**src/rtl/keypad_pkg.sv**
```systemverilog
// keypad_matrix_emu shared definitions
// key codes, row/column strobes, FSM encoding, key decode table
package keypad_pkg;

  localparam logic [3:0] KEY_STAR = 4'd10;
  localparam logic [3:0] KEY_HASH = 4'd11;

  localparam logic [2:0] COL1 = 3'b100;
  localparam logic [2:0] COL2 = 3'b010;
  localparam logic [2:0] COL3 = 3'b001;

  localparam logic [3:0] ROW1 = 4'b1000;
  localparam logic [3:0] ROW2 = 4'b0100;
  localparam logic [3:0] ROW3 = 4'b0010;
  localparam logic [3:0] ROW4 = 4'b0001;

  typedef enum logic [1:0] {
    ST_IDLE  = 2'd0,
    ST_PRESS = 2'd1,
    ST_GAP   = 2'd2
  } state_e;

  // {col[2:0], row[3:0]}; all-zero for codes outside 0..11
  function automatic logic [6:0] key_to_colrow(
    input logic [3:0] code
  );
    logic [6:0] v;
    v = '0;
    unique case (code)
      4'd1:     v = {COL1, ROW1};
      4'd4:     v = {COL1, ROW2};
      4'd7:     v = {COL1, ROW3};
      KEY_STAR: v = {COL1, ROW4};
      4'd2:     v = {COL2, ROW1};
      4'd5:     v = {COL2, ROW2};
      4'd8:     v = {COL2, ROW3};
      4'd0:     v = {COL2, ROW4};
      4'd3:     v = {COL3, ROW1};
      4'd6:     v = {COL3, ROW2};
      4'd9:     v = {COL3, ROW3};
      KEY_HASH: v = {COL3, ROW4};
      default:  v = '0;
    endcase
    return v;
  endfunction

endpackage

```
**src/rtl/keypad_matrix_emu_if.sv**
```systemverilog
// keypad_matrix_emu bus
// key request handshake, scan strobes/returns, status pulses
interface keypad_matrix_emu_if;

  logic [3:0] key_code;
  logic       key_valid;
  logic       key_ready;
  logic [2:0] scan_key;
  logic [3:0] touch_key;
  logic       busy;
  logic       done;
  logic       err;

  modport master (
    output key_code,
    output key_valid,
    output scan_key,
    input  key_ready,
    input  touch_key,
    input  busy,
    input  done,
    input  err
  );

  modport slave (
    input  key_code,
    input  key_valid,
    input  scan_key,
    output key_ready,
    output touch_key,
    output busy,
    output done,
    output err
  );

endinterface

```
**src/rtl/keypad_scan_sync.sv**
```systemverilog
// keypad_scan_sync
// column strobe synchroniser and scan-round start detector
module keypad_scan_sync
  import keypad_pkg::*;
(
  input  logic       fin,
  input  logic       rst,
  input  logic [2:0] i_scan,
  output logic [2:0] o_col,
  output logic       o_round_start
);

  logic [2:0] r_s1;
  logic [2:0] r_s2;
  logic [2:0] r_prev;

  // two capture flops plus one stage of history for edge detect
  always_ff @(posedge fin or negedge rst) begin
    if (!rst) begin
      r_s1   <= '0;
      r_s2   <= '0;
      r_prev <= '0;
    end else begin
      r_s1   <= i_scan;
      r_s2   <= r_s1;
      r_prev <= r_s2;
    end
  end

  assign o_col         = r_s2;
  assign o_round_start = (r_s2 == COL1) && (r_prev != COL1);

endmodule

```
**src/rtl/keypad_matrix_emu.sv**
```systemverilog
// keypad_matrix_emu
// key-switch side of a 3x4 scanned keypad
module keypad_matrix_emu
  import keypad_pkg::*;
#(
  parameter int HOLD_SCANS  = 4,
  parameter int GAP_SCANS   = 2,
  parameter int TIMEOUT_CYC = 262144
) (
  input  logic                fin,
  input  logic                rst,
  keypad_matrix_emu_if.slave  bus
);

  localparam int MAXR = (HOLD_SCANS > GAP_SCANS) ?
                        HOLD_SCANS : GAP_SCANS;
  localparam int CW   = $clog2(MAXR + 1);
  localparam int TW   = $clog2(TIMEOUT_CYC + 1);

  localparam logic [1:0] S_IDLE  = ST_IDLE;
  localparam logic [1:0] S_PRESS = ST_PRESS;
  localparam logic [1:0] S_GAP   = ST_GAP;

  logic [1:0]    r_state;
  logic [2:0]    r_col;
  logic [3:0]    r_row;
  logic [CW-1:0] r_rounds;
  logic [TW-1:0] r_timer;
  logic          r_done;
  logic          r_err;

  logic [2:0]    w_unused_col;
  logic          w_rs;
  logic [6:0]    w_colrow;
  logic          w_legal;
  logic          w_pressed;
  logic [CW-1:0] w_rounds_nx;
  logic [CW-1:0] w_target;
  logic [TW-1:0] w_tmr_nx;

  keypad_scan_sync u_sync (
    .fin           (fin),
    .rst           (rst),
    .i_scan        (bus.scan_key),
    .o_col         (w_unused_col),
    .o_round_start (w_rs)
  );

  assign w_colrow  = key_to_colrow(bus.key_code);
  assign w_legal   = (bus.key_code <= KEY_HASH);
  assign w_pressed = (r_state == S_PRESS);

  assign w_rounds_nx = (r_rounds == CW'(MAXR)) ?
                       r_rounds : r_rounds + 1'b1;
  assign w_target    = (r_state == S_PRESS) ?
                       CW'(HOLD_SCANS) : CW'(GAP_SCANS);
  assign w_tmr_nx    = (r_timer == '1) ?
                       r_timer : r_timer + 1'b1;

  // passive switch: row returns only on an exact column match
  assign bus.touch_key = (w_pressed && bus.scan_key == r_col) ?
                         r_row : 4'b0000;

  assign bus.key_ready = (r_state == S_IDLE);
  assign bus.busy      = (r_state != S_IDLE);
  assign bus.done      = r_done;
  assign bus.err       = r_err;

  // press/gap sequencer with round counting and scan timeout
  always_ff @(posedge fin or negedge rst) begin
    if (!rst) begin
      r_state  <= S_IDLE;
      r_col    <= '0;
      r_row    <= '0;
      r_rounds <= '0;
      r_timer  <= '0;
      r_done   <= 1'b0;
      r_err    <= 1'b0;
    end else begin
      r_done <= 1'b0;
      r_err  <= 1'b0;
      unique case (r_state)
        S_IDLE: begin
          if (bus.key_valid) begin
            if (w_legal) begin
              r_col    <= w_colrow[6:4];
              r_row    <= w_colrow[3:0];
              r_rounds <= '0;
              r_timer  <= '0;
              r_state  <= S_PRESS;
            end else begin
              r_err <= 1'b1;
            end
          end
        end
        S_PRESS, S_GAP: begin
          if (w_rs) begin
            r_timer <= '0;
            if (w_rounds_nx == w_target) begin
              r_rounds <= '0;
              if (r_state == S_PRESS) begin
                r_state <= S_GAP;
              end else begin
                r_state <= S_IDLE;
                r_done  <= 1'b1;
              end
            end else begin
              r_rounds <= w_rounds_nx;
            end
          end else if (w_tmr_nx == TW'(TIMEOUT_CYC)) begin
            r_timer  <= '0;
            r_rounds <= '0;
            r_err    <= 1'b1;
            r_state  <= S_IDLE;
          end else begin
            r_timer <= w_tmr_nx;
          end
        end
        default: begin
          r_state <= S_IDLE;
        end
      endcase
    end
  end

endmodule
```
**src/flat_wrapper.sv**
```systemverilog
// flat-port wrapper written by rule: the top's interface ports become plain ports
module keypad_matrix_emu_flat import keypad_pkg::*;
#(
  parameter int HOLD_SCANS  = 4,
  parameter int GAP_SCANS   = 2,
  parameter int TIMEOUT_CYC = 262144
)
  (fin, rst, bus_key_code, bus_key_valid, bus_scan_key, bus_key_ready, bus_touch_key, bus_busy, bus_done, bus_err);
  keypad_matrix_emu_if bus_i ();
  input  logic fin;
  input  logic rst;
  input wire logic [$bits(bus_i.key_code)-1:0] bus_key_code;
  input wire logic [$bits(bus_i.key_valid)-1:0] bus_key_valid;
  input wire logic [$bits(bus_i.scan_key)-1:0] bus_scan_key;
  output wire logic [$bits(bus_i.key_ready)-1:0] bus_key_ready;
  output wire logic [$bits(bus_i.touch_key)-1:0] bus_touch_key;
  output wire logic [$bits(bus_i.busy)-1:0] bus_busy;
  output wire logic [$bits(bus_i.done)-1:0] bus_done;
  output wire logic [$bits(bus_i.err)-1:0] bus_err;
  assign bus_i.key_code = bus_key_code;
  assign bus_i.key_valid = bus_key_valid;
  assign bus_i.scan_key = bus_scan_key;
  assign bus_key_ready = bus_i.key_ready;
  assign bus_touch_key = bus_i.touch_key;
  assign bus_busy = bus_i.busy;
  assign bus_done = bus_i.done;
  assign bus_err = bus_i.err;
  keypad_matrix_emu #(.HOLD_SCANS(HOLD_SCANS), .GAP_SCANS(GAP_SCANS), .TIMEOUT_CYC(TIMEOUT_CYC)) u_core (.fin(fin), .rst(rst), .bus(bus_i));
endmodule
```
**config.mk**
```make
export PLATFORM = asap7
export DESIGN_NAME = keypad_matrix_emu_flat
export DESIGN_NICKNAME = d
export VERILOG_FILES = /design/src/rtl/keypad_pkg.sv /design/src/rtl/keypad_matrix_emu_if.sv /design/src/rtl/keypad_scan_sync.sv /design/src/rtl/keypad_matrix_emu.sv /design/src/flat_wrapper.sv
export SDC_FILE = /design/constraint.sdc
export NUM_CORES = 1
export LEC_CHECK = 0
export ABC_AREA = 0
export BUFFER_PORTS_ARGS = -buffer_cell BUFx4_ASAP7_75t_R
export CAP_MARGIN = 25
export CORE_UTILIZATION = 27
export CORNER = BC
export CTS_CLUSTER_DIAMETER = 10
export CTS_CLUSTER_SIZE = 28
export DETAILED_ROUTE_END_ITERATION = 6
export PLACE_DENSITY_LB_ADDON = 0.3
export SKIP_CTS_REPAIR_TIMING = 1
export SLEW_MARGIN = 20
export SYNTH_ARGS = -nofsm -noshare
export SYNTH_HDL_FRONTEND = slang
export SYNTH_SLANG_ARGS = --single-unit
```
**constraint.sdc**
```tcl
# times in ps, capacitances in fF
create_clock -name fin -period 431 [get_ports fin]
set_input_delay 21.55 -clock fin [delete_from_list [all_inputs] [get_ports fin]]
set_output_delay 21.55 -clock fin [all_outputs]
set_load 2 [all_outputs]
```
After elaboration in Yosys (flattened, before gate mapping). Memory sizes are Yosys's and may differ from the RTL's. A register that Yosys moved wholly into a read port is not among the register bits. Cells that the tools add are included.

Bits of input ports: 10. Register bits: 35. Logic and storage cells: 67. Bits in read-only memories: 112. Memories kept: 1. Output and inout bits: 8.

Mux-type cells: 31. Add/sub/neg operators: 2. $lt $le $gt $ge: 1. Reduce and logical (&&, ||, !) cells: 11. Eq/ne operators: 13.

Memories: (no name shown) (words 16, width 7, read ports 1, clocked after memory_dff 1, write ports 0, line keypad_pkg.sv:29) `unique case (code)`.

Operators with widths (count): two-way mux 19 bit (5); equality test 19 bit, second input constant (2); one-hot mux 19 bit (2 select lines) (1); two-way mux 3 bit (7); adder 19 x 1 -> 19 bit, second input constant (1); two-way mux 2 bit (6); two-way mux 1 bit (8); AND reduction 4 bit (2); equality test 3 bit (2); equality test 3 bit, second input constant (2); != test 3 x 2 -> 1 bit, second input constant (2); one-hot mux 3 bit (2 select lines) (1); AND reduction 3 bit (2); less-or-equal comparator 4 bit, second input constant (1); two-way mux 4 bit (1); one-hot mux 2 bit (2 select lines) (1); nonzero test 2 bit (2); adder 3 x 1 -> 3 bit, second input constant (1); != test 3 bit, second input constant (1); equality test 2 x 1 -> 1 bit, second input constant (1); equality test 2 bit, second input constant (1); logical AND 1 bit (2); logical NOT 2 bit (1); != test 2 x 1 -> 1 bit, second input constant (1); other kinds (4) (4).

Logic depth before layout (Yosys ltp). Gate-level depths: netlist of run 1.

Depth after elaboration: 6. Depth in mapped cells: 8. Gate-level depth less buffers: 5.

Cells and area by module. From an unflattened synthesis of run 1, not the netlist that was laid out.

Cells, all modules: 264. Area total of the unflattened synthesis: 36.771 um^2.

By module, submodules not included: keypad_matrix_emu (seq. area each 12.510 um^2, cells an instance 245, times used 1, area each 32.747 um^2); keypad_scan_sync (seq. area each 3.412 um^2, cells an instance 19, times used 1, area each 4.024 um^2).

Least setup slack after synthesis of run 1. OpenSTA, ideal clock, no wires.

Path kind: flip-flop to flip-flop. Start: register u_core.r_timer[5]. End: register u_core.r_err, in the netlist u_core.bus.err. Setup slack: 221.1 ps. Data arrival time: 195.0 ps. Data required time: 416.1 ps. Cell stages (with the launch flop): 8. Period minus slack after synthesis: 209.9 ps. Buffers on the path: 2. Setup time: 14.9 ps. Path through: DFFASRHQNx1 > OR4x2 > OR2x2 > BUFx6f > OR3x2 > BUFx3 > INVx1 > AO32x1.

Longest elaborated chain between the ends: 6. Elaborated cells between the ends (all ways): 7. Classes of those cells: 1 x add/sub; 2 x eq/ne; 4 x mux.

RTL lines: start, declared (line keypad_matrix_emu.sv:28) `logic [TW-1:0] r_timer;`; start signal, assigned (line keypad_matrix_emu.sv:116) `r_timer <= w_tmr_nx;`; adder 19 x 1 -> 19 bit / equality test 19 bit (equally long branches) (line keypad_matrix_emu.sv:58, keypad_matrix_emu.sv:57); two-way mux 19 bit (*) (line keypad_matrix_emu.sv:57) `assign w_tmr_nx = (r_timer == '1) ?`; equality test 19 bit (*) (line keypad_matrix_emu.sv:110) `end else if (w_tmr_nx == TW'(TIMEOUT_CYC)) begin`; two-way mux 1 bit (*) (line keypad_matrix_emu.sv:110); two-way mux 1 bit (*) (line keypad_matrix_emu.sv:97) `if (w_rs) begin`; one-hot mux 1 bit (2 select lines) (*) (line keypad_matrix_emu.sv:82) `unique case (r_state)`; end signal, assigned (line keypad_matrix_emu.sv:81) `r_err <= 1'b0;`; end signal, assigned (line keypad_matrix_emu.sv:92) `r_err <= 1'b1;`; end signal, assigned (line keypad_matrix_emu.sv:113) `r_err <= 1'b1;`; end, declared (line keypad_matrix_emu.sv:30) `logic r_err;`.

Mark *: on every way between the ends. The rest lies on a longest branch, timed or not. A chain may end at the register's enable or synchronous reset.

Worst setup path in the final report of run 1.
Start: register u_core.r_timer[0]. End: register u_core.r_timer[14].

Longest elaborated chain between the ends: 6. Elaborated cells between the ends (all ways): 7. Classes of those cells: 1 x add/sub; 2 x eq/ne; 4 x mux.

RTL lines (line): adder 19 x 1 -> 19 bit / equality test 19 bit (equally long branches) (keypad_matrix_emu.sv:58, keypad_matrix_emu.sv:57); two-way mux 19 bit (*) (keypad_matrix_emu.sv:57); equality test 19 bit (keypad_matrix_emu.sv:110); two-way mux 19 bit (*) (keypad_matrix_emu.sv:110); two-way mux 19 bit (*) (keypad_matrix_emu.sv:97); one-hot mux 19 bit (2 select lines) (*) (keypad_matrix_emu.sv:82).

Marked as above.

==> results.json, run 1 <==
{
  "dp_hpwl_um": 462,
  "fp.coreArea_um2": 129,
  "slew_headroom_pct": 66.7,
  "crit_path_start_kind": "register",
  "m3_length_um": 323,
  "cts_inserted_buffers": 5,
  "grt_pass1_wl_um": 1110,
  "worstPathCellList": "OR3x1 -> OR2x2 -> OR3x2 -> AO21x2 -> OA211x2",
  "cts_tree": "built",
  "worstRegToRegCells": 5,
  "diodes": 0,
  "htree_levels": 2,
  "portBuffers": 17,
  "root_buffer": "BUFx4",
  "hold_path_class": "input pin to asynchronous set/reset pin",
  "grt_usage_pct": 4.65,
  "finalHoldViolCount": 2,
  "worst-endpoint-required_ps": 469,
  "crit_arrival_ps": 281,
  "min_period_ps": 244,
  "fin_worst_skew_ps": 3.01,
  "syn_area_um2": 35.5,
  "synth_comb_area_leader": "simple AND/OR/NAND/NOR gates",
  "wirelength_um": 651,
  "routabilityCongestion": 0.526,
  "post-place-ws_ps": 193,
  "drtIter0Drc": 47,
  "instances_no_fill": 402,
  "m4_length_um": 44,
  "die_w_um": 13.5,
  "yosysWarnings": 1,
  "clock_tree.buffer_depth": 2,
  "crit_path_max_fanout": 15,
  "dieArea_um2": 182,
  "rsz0062_at_grt": "no",
  "synth_compound_area_share_pct": 21.3,
  "status": "finished with violations",
  "synth_xor_area_share_pct": 2.71,
  "endpoint": "u_core.r_timer[14]",
  "clk_pin_slew_worst_paths_ps": 19,
  "ir_worst_vdd_v": 0.00271,
  "worstMarginPinSlew_ps": 107,
  "rr_startpoint": "u_core.r_timer[0]",
  "p_leak_nw": 19.6,
  "place_inst": 385,
  "r2r_end": "u_core.r_timer[14]",
  "max_stage_delay_ps": 54,
  "first_pass_iters": 2,
  "grt_max_degree": 43,
  "final_antenna_net_count": 0,
  "syn-instance-count": 259,
  "synthFlopType": "DFFASRHQNx1",
  "cp.depth": 5,
  "synth-adder-area-share_pct": 0,
  "grt.overflow.total": 0,
  "start_util_pct": 27.5,
  "final_util_pct": 32.4,
  "cp-end-kind": "register",
  "ios": 18,
  "vias": 2510,
  "total_power_mw": 0.486,
  "fin_setup_tns_ps": 0,
  "seq_area_frac_synth_pct": 44.8,
  "avgSynthCellArea_um2": 0.137,
  "holdWs_ps": -0.726,
  "fin_nets": 327,
  "worstSetupStartpoint": "u_core.r_timer[0]",
  "critical_path_buf_inv_count": 0,
  "slowest_stage": "DFFASRHQNx1",
  "clk_latency_ps": 43,
  "cap_violations": 0,
  "area_growth_syn_to_layout_pct": 17.9,
  "maxSlewViolCount": 0,
  "clkSinkCount": 42,
  "avgViaCountPerCell": 6.24,
  "num_rows": 42,
  "post-route-period-util_pct": 56.5,
  "violations": "hold timing",
  "drc": 0,
  "clock.fmax_mhz": 4110,
  "reg2reg_slack_ps": 187,
  "path_class": "register to register",
  "grt_pass1_vias": 2358,
  "async_flop_share_pct": 100,
  "setup_ws_ps": 187,
  "power.density_mw_per_mm2": 11600,
  "wire_per_inst_um": 1.62,
  "crit_family": "simple AND/OR/NAND/NOR gates",
  "synth-simple-area-share_pct": 22.6,
  "final_cell_mix": "DFFASRHQNx1, TIEHIx1, INVx1",
  "die-height_um": 13.5,
  "drive_gt1_share_pct": 26.7,
  "ys_ff_latch": 42,
  "synth_cell_types": 33,
  "setup_viol": 0,
  "wl_m2_um": 268
}
-- registers in the layout (all words and copies together), names as in the netlist --
signal / flops
u_core.bus.done: 1
u_core.u_sync.r_prev: 3
u_core.r_row: 4
u_core.u_sync.o_col: 3
u_core.r_rounds: 3
u_core.u_sync.r_s1: 3
u_core.bus.err: 1
u_core.r_timer: 19
u_core.r_col: 3
u_core.r_state: 2
-- through the flow --
| stage | hold slack [ps] | instance area [µm²] |
|---|---|---|
| CTS | -18.7 | 41.2 |
| global placement | 28.8 | 40.3 |
| finish | -0.726 | 41.9 |
| floorplan | 4.65 | 37.3 |
| global route | 0.111 | 41.9 |
| detailed placement | 28.8 | 40.3 |
-- worst min-delay path by stage --
stage	start	endpoint	slack, ps	cells past startpoint
final	rst	u_core.bus.err	-0.7	2
after global routing	rst	u_core.bus.err	0.1	2
after CTS	bus_scan_key[1]	u_core.u_sync.r_s1[1]	-19	1
after detailed placement	bus_scan_key[1]	u_core.u_sync.r_s1[1]	29	1
after global placement	bus_scan_key[1]	u_core.u_sync.r_s1[1]	29	1
after floorplan	rst	u_core.bus.done	5	0
-- Yosys cell counts, types with 8 or more instances --
master	count	area (µm²)
BUFx2	13	0.948
OA211x2	10	1.17
OR3x1	17	1.49
NOR2x1	13	1.14
AND2x2	11	0.962
OA21x2	10	1.02
INVx1	40	1.75
OR4x1	9	0.919
OR2x2	8	0.700
DFFASRHQNx1	42	15.9
AO32x1	13	1.52
AO21x1	22	1.92
-- cells by family after synthesis --
kind of cell,count (synthesis)
simple gates,84
compound gates,70
buf+inv,56
flops,42
xor+xnor,6
other cells,1
-- metal layers --
layer	part of all wire, %	up-vias	GRT usage [%]
M5	2.3	0	1.50
M6	0	0	0
M1	-	967	-
M4	6.8	11	1.35
M2	41	1430	10.6
M7	0	-	0
M3	50	102	9.28
-- where the power goes --
group	switching [mW]	internal [mW]
registers	0.0254	0.136
logic	0.117	0.103
clock network	0.0470	0.0568
total	0.190	0.296
-- layout make-up --
type / count / area, µm²
Fill cell: 633 / 87.3
Tap cell: 84 / 2.45
Timing Repair Buffer: 26 / 2.39
Tie cell: 42 / 1.84
Inverter: 40 / 1.75
Multi-Input combinational cell: 160 / 16.6
Sequential cell: 42 / 15.9
Clock buffer: 8 / 0.991
No activity file was read; power rests on OpenSTA's default activity.
==> run 2: changes to the inputs <==
Settings changed: ABC_AREA 0 to 1.
Clock period 431 ps to 250 ps, I/O delays scaled along.
==> run 2 against run 1 <==
Net effect:
- the run now ends clean
- core utilization increased by 1.2 points
- fmax rose by 5.7%
- synthesized area grew 7.1%
- clock power grew 48%
- final cell count is 11% higher
- sequential power grew 100%
- setup slack got worse by 170 ps
- sequential cell count unchanged
- critical path type unchanged
- critical endpoint is now u_core.r_timer[11]
- highest routed layer unchanged
==> results.json, run 2 <==
{
  "synthFlopType": "DFFASRHQNx1",
  "clkSinkCount": 42,
  "final_util_pct": 33.6,
  "cp-end-kind": "register",
  "fp.coreArea_um2": 137,
  "power.density_mw_per_mm2": 20600,
  "seq_area_frac_synth_pct": 41.8,
  "num_rows": 43,
  "placed_area_um2": 43.9,
  "final_antenna_net_count": 0,
  "clock.fmax_mhz": 4340,
  "start_util_pct": 27.7,
  "portBuffers": 17,
  "grt.overflow.total": 0,
  "synth.area.top_cells": "DFFASRHQNx1, NOR2x1, OAI21x1",
  "synth_top_area_cell": "DFFASRHQNx1",
  "crit_path_max_fanout": 7,
  "hold_path_class": "input pin to register",
  "drive_gt1_share_pct": 23.5,
  "layout_commonest_cell": "INVx1",
  "m4_length_um": 29,
  "grt_usage_pct": 4.22,
  "crit_path_start_kind": "register",
  "largestRegisters": "u_core.r_timer x19, u_core.r_row x4",
  "fin_worst_skew_ps": 2.74,
  "multi_input_area_um2": 19.3,
  "finalHoldViolCount": 0,
  "ios": 18,
  "design_area_um2": 46.2,
  "cap_violations": 0,
  "synth_top_area_share_pct": 41.8,
  "m3_length_um": 320,
  "worst-endpoint-required_ps": 280,
  "total_power_mw": 0.952,
  "maxSlewViolCount": 0,
  "slew_headroom_pct": 56.8,
  "fin_nets": 370,
  "area_growth_syn_to_layout_pct": 21.3,
  "yosysMostFrequentCell": "INVx1",
  "synth_common_cells": "INVx1, DFFASRHQNx1, NOR2x1",
  "syn_area_um2": 38.1,
  "final_cell_mix": "INVx1, DFFASRHQNx1, TIEHIx1",
  "drc": 0,
  "yosysWarnings": 1,
  "die-height_um": 13.9,
  "fin_setup_tns_ps": 0,
  "async_flop_share_pct": 100,
  "wl_m2_um": 259,
  "min_period_ps": 230,
  "post-route-period-util_pct": 92.1,
  "htree_levels": 2,
  "grt_max_degree": 43,
  "die_w_um": 13.9,
  "ys_ff_latch": 42,
  "grt_pass1_vias": 2313,
  "fill_cells": 684,
  "wire_per_inst_um": 1.40,
  "clk_pin_slew_worst_paths_ps": 21,
  "instances_no_fill": 447,
  "routabilityCongestion": 0.540,
  "grt_pass1_wl_um": 1060,
  "synth_cell_types": 29,
  "crit_arrival_ps": 260,
  "top_register": "u_core.r_timer",
  "setup_viol": 0,
  "syn-instance-count": 281,
  "rsz0062_at_grt": "no",
  "place_inst": 422,
  "first_pass_iters": 2,
  "status": "complete, no violations",
  "vias": 2439,
  "dieArea_um2": 192,
  "final-seq-area_um2": 15.9,
  "clock_tree.buffer_depth": 2,
  "clk_latency_ps": 43,
  "avgViaCountPerCell": 5.46,
  "worstMarginPinSlew_ps": 138,
  "wirelength_um": 627,
  "cts_inserted_buffers": 5,
  "root_buffer": "BUFx4",
  "drtIter0Drc": 34,
  "avgSynthCellArea_um2": 0.135,
  "ir_worst_vdd_v": 0.00545,
  "dp_hpwl_um": 491,
  "diodes": 0,
  "largest_reg_flops": 19,
  "cts_tree": "built",
  "path_class": "register to register",
  "p_leak_nw": 21.2
}
## run 2: cell types whose count changed in the layout (fill, tap and decap cells not counted), sizes merged, moves of 11 or more
cell and delta:
NAND2 +19, AO21 -11, OAI21 +19, NOR2 +26, OR3 -18, INV +15, AO32 -12
## run 2: per-layer routing
| layer | vias up | part of all wire, % | GRT usage [%] |
|---|---|---|---|
| M4 | 12 | 4.6 | 1.09 |
| M5 | 0 | 2.9 | 1.39 |
| M1 | 1003 | - | - |
| M6 | 0 | 0 | 0 |
| M7 | - | 0 | 0 |
| M3 | 69 | 51 | 8.60 |
| M2 | 1355 | 41 | 9.50 |
## run 2: critical path: stages, from the launching register on
cell	delay, ps
DFFASRHQNx1	58
NOR2x2	23
NAND2x2	24
NOR2x2	24
NAND2x2	21
NOR2x2	21
INVx2	23
AOI21x1	12
NOR3x1	9
## run 2: area by class of cell
class | count | share of cell area (%)
multi-input combinational | 179 | 41.8
tie | 42 | 3.98
timing repair buffer | 37 | 7.01
sequential | 42 | 34.5
inverter | 53 | 5.15
clock buffer | 5 | 1.11
clock inverter | 3 | 1.07
tap | 86 | 5.43
## run 2: kinds of logic after synthesis
kind of cell              count (synthesis)  share of synthesized area (%)
and+or+nand+nor                         103                           26.1
DFF                                      42                           41.8
other                                     1                          0.115
buffers and inverters                    59                           7.43
AOI/OAI and AO/OA                        64                           19.5
xor gates and xnor gates                 12                           5.06
## run 2: stage by stage
stage | setup slack (ps) | hold slack [ps]
floorplan | 19.5 | -4.40
global placement | 26.2 | 19.9
detailed placement | 22.7 | 20.0
CTS | 19.5 | -29.8
global route | 11.1 | 0.312
finish | 19.6 | 1.28
## run 2: power breakdown
| group | total, mW | switching [mW] | internal [mW] |
|---|---|---|---|
| combinational | 0.469 | 0.277 | 0.192 |
| clock | 0.154 | 0.0967 | 0.0572 |
| sequential | 0.330 | 0.0681 | 0.261 |
| total | 0.952 | 0.442 | 0.510 |
## run 2: final timing paths
| kind | startpoint | to | slack (ps) | depth (start not counted) |
|---|---|---|---|---|
| hold / removal | bus_key_code[2] | u_core.r_row[2] | 1 | 4 |
| setup reg to reg | u_core.r_timer[0] | u_core.r_timer[11] | 20 | 8 |
| max in group asynchronous | rst | u_core.u_sync.r_prev[2] | 202 | 3 |
| setup / recovery | u_core.r_timer[0] | u_core.r_timer[11] | 20 | 8 |
| hold reg to reg | u_core.u_sync.r_s1[2] | u_core.u_sync.o_col[2] | 30 | 1 |
| min in group asynchronous | rst | u_core.r_timer[5] | 19 | 3 |
==> run 3: changes to the inputs <==
Settings changed: ABC_AREA 1 to unset, CORE_UTILIZATION 27 to 36, SKIP_CTS_REPAIR_TIMING 1 to unset.
==> run 3 against run 2 <==
Net effect:
- core utilization grew 11 points
- design area is 7.8% lower
- largest cell class unchanged
- clock power is 5% higher
- routed wire length increased by 1.3%
- global-route usage grew 1.5 points
==> results.json, run 3 (synthesis gave the netlist of run 1 again) <==
{
  "dieArea_um2": 142,
  "die_w_um": 11.9,
  "path_class": "register to register",
  "clock.fmax_mhz": 4290,
  "drive_gt1_share_pct": 29.8,
  "routabilityCongestion": 0.572,
  "die-height_um": 11.9,
  "wirelength_um": 635,
  "worstRegToRegCells": 5,
  "drc": 0,
  "clkSinkCount": 42,
  "whs_endpoint": "u_core.r_row[3]",
  "power.density_mw_per_mm2": 19700,
  "num_rows": 36,
  "vias": 2592,
  "grt_max_degree": 43,
  "min_period_ps": 233,
  "holdWs_ps": 2.98,
  "rsz0062_at_grt": "no",
  "clk_pin_slew_worst_paths_ps": 29,
  "grt_usage_pct": 5.71,
  "cp-end-kind": "register",
  "slew_headroom_pct": 50.3,
  "worstMarginPinSlew_ps": 159,
  "fin_nets": 341,
  "reg2reg_slack_ps": 17,
  "largestRegisters": "u_core.r_timer x19, u_core.r_row x4",
  "rr_startpoint": "u_core.r_timer[4]",
  "final_cell_mix": "DFFASRHQNx1, TIEHIx1, INVx1",
  "status": "complete, no violations",
  "grt.overflow.total": 0,
  "grt_pass1_wl_um": 1060,
  "drtIter0Drc": 58,
  "fp.coreArea_um2": 96.1,
  "dp_hpwl_um": 446,
  "area_growth_syn_to_layout_pct": 19.7,
  "wire_per_inst_um": 1.57,
  "start_util_pct": 37.0,
  "clock_tree.buffer_depth": 2,
  "finalHoldViolCount": 0,
  "cap_violations": 0,
  "setup_viol": 0,
  "root_buffer": "BUFx2",
  "diodes": 0,
  "grt_pass1_vias": 2300,
  "fin_setup_tns_ps": 0,
  "fin_worst_skew_ps": 3.76,
  "hp-start": "bus_key_code[0]",
  "largest_reg_flops": 19,
  "first_pass_iters": 3,
  "min_path_cells": 4,
  "p_leak_nw": 20.6,
  "ios": 18,
  "crit_path_max_fanout": 15,
  "hold_path_class": "input pin to register",
  "cts_tree": "built",
  "avgViaCountPerCell": 6.42,
  "post-route-period-util_pct": 93.2,
  "crit_path_start_kind": "register",
  "worst-endpoint-required_ps": 288,
  "portBuffers": 17,
  "clk_latency_ps": 40,
  "crit_arrival_ps": 271,
  "cts_inserted_buffers": 5,
  "ir_worst_vdd_v": 0.00550,
  "top_register": "u_core.r_timer",
  "r2r_end": "u_core.r_timer[14]",
  "maxSlewViolCount": 0,
  "htree_levels": 2,
  "final_antenna_net_count": 0
}
[run 3: cell types whose count changed in the layout (fill, tap and decap cells not counted), moves of 8 or more]
cell     previous run  this run
AO21x1             12        22
OR3x1               0        17
INVx1              50        40
OA211x2             1        10
NAND2x1            23         7
AO32x1              1        13
AOI21x1            12         3
OA21x2              2        10
OAI21x1            25         6
XOR2x2             10         1
NOR2x1             36        13
[run 3: how the worst max path moves through the flow]
stage                       from                  to  slack, ps  depth (start not counted)
2_1_floorplan  u_core.r_timer[5]      u_core.bus.err         40                          7
3_3_place_gp   u_core.r_timer[4]  u_core.r_timer[11]         26                          5
6_report       u_core.r_timer[4]  u_core.r_timer[14]         17                          5
4_1_cts        u_core.r_timer[4]  u_core.r_timer[11]         19                          5
3_5_place_dp   u_core.r_timer[4]  u_core.r_timer[11]         23                          5
5_1_grt        u_core.r_timer[4]  u_core.r_timer[11]         11                          5
[run 3: per-stage QoR]
| step | utilization [%] | total power, mW | cell area (µm²) | std cells | setup slack (ps) |
|---|---|---|---|---|---|
| detailed placement | 42.2 | 0.674 | 40.5 | 380 | 23.0 |
| finish | 44.3 | 0.837 | 42.5 | 404 | 16.9 |
| CTS | 44.2 | 0.838 | 42.5 | 403 | 18.6 |
| global route | 44.3 | 0.867 | 42.5 | 404 | 11.0 |
| floorplan | - | 0.616 | 37.3 | 300 | 40.1 |
| global placement | 42.2 | 0.671 | 40.5 | 380 | 25.7 |
[run 3: final cells by class]
type,count,area (µm²)
Tie cell,42,1.84
Tap cell,72,2.10
Timing Repair Buffer,40,3.51
Inverter,40,1.75
Clock inverter,1,0.0875
Clock buffer,7,0.773
Fill cell,490,53.5
Sequential cell,42,15.9
Multi-Input combinational cell,160,16.6
[run 3: where the power goes]
group	internal, mW	switching [mW]
Sequential	0.234	0.0362
Combinational	0.192	0.213
Clock	0.0750	0.0865
Total	0.501	0.336
[run 3: timing repair]
item,CTS,global route
setup endpoints to repair,0,0
gates resized for setup,0,0
endpoints found under the hold margin,49,1
setup buffers,0,0
hold buffers,15,1
[run 3: layer usage]
layer	routed length (µm)	vias up	GRT usage, %	share of wire (%)
M1	-	995	-	-
M2	258	1481	13.3	41
M3	321	106	11.3	51
M4	38	10	1.52	6.0
M5	16	0	1.82	2.5
M6	0	0	0	0
M7	0	-	0	0
[run 3: worst max-delay path, stage by stage (launching register included)]
cell	delay [ps]
DFFASRHQNx1	53
OR4x2	41
OR2x2	28
OR3x2	43
AO21x2	32
OA211x2	31
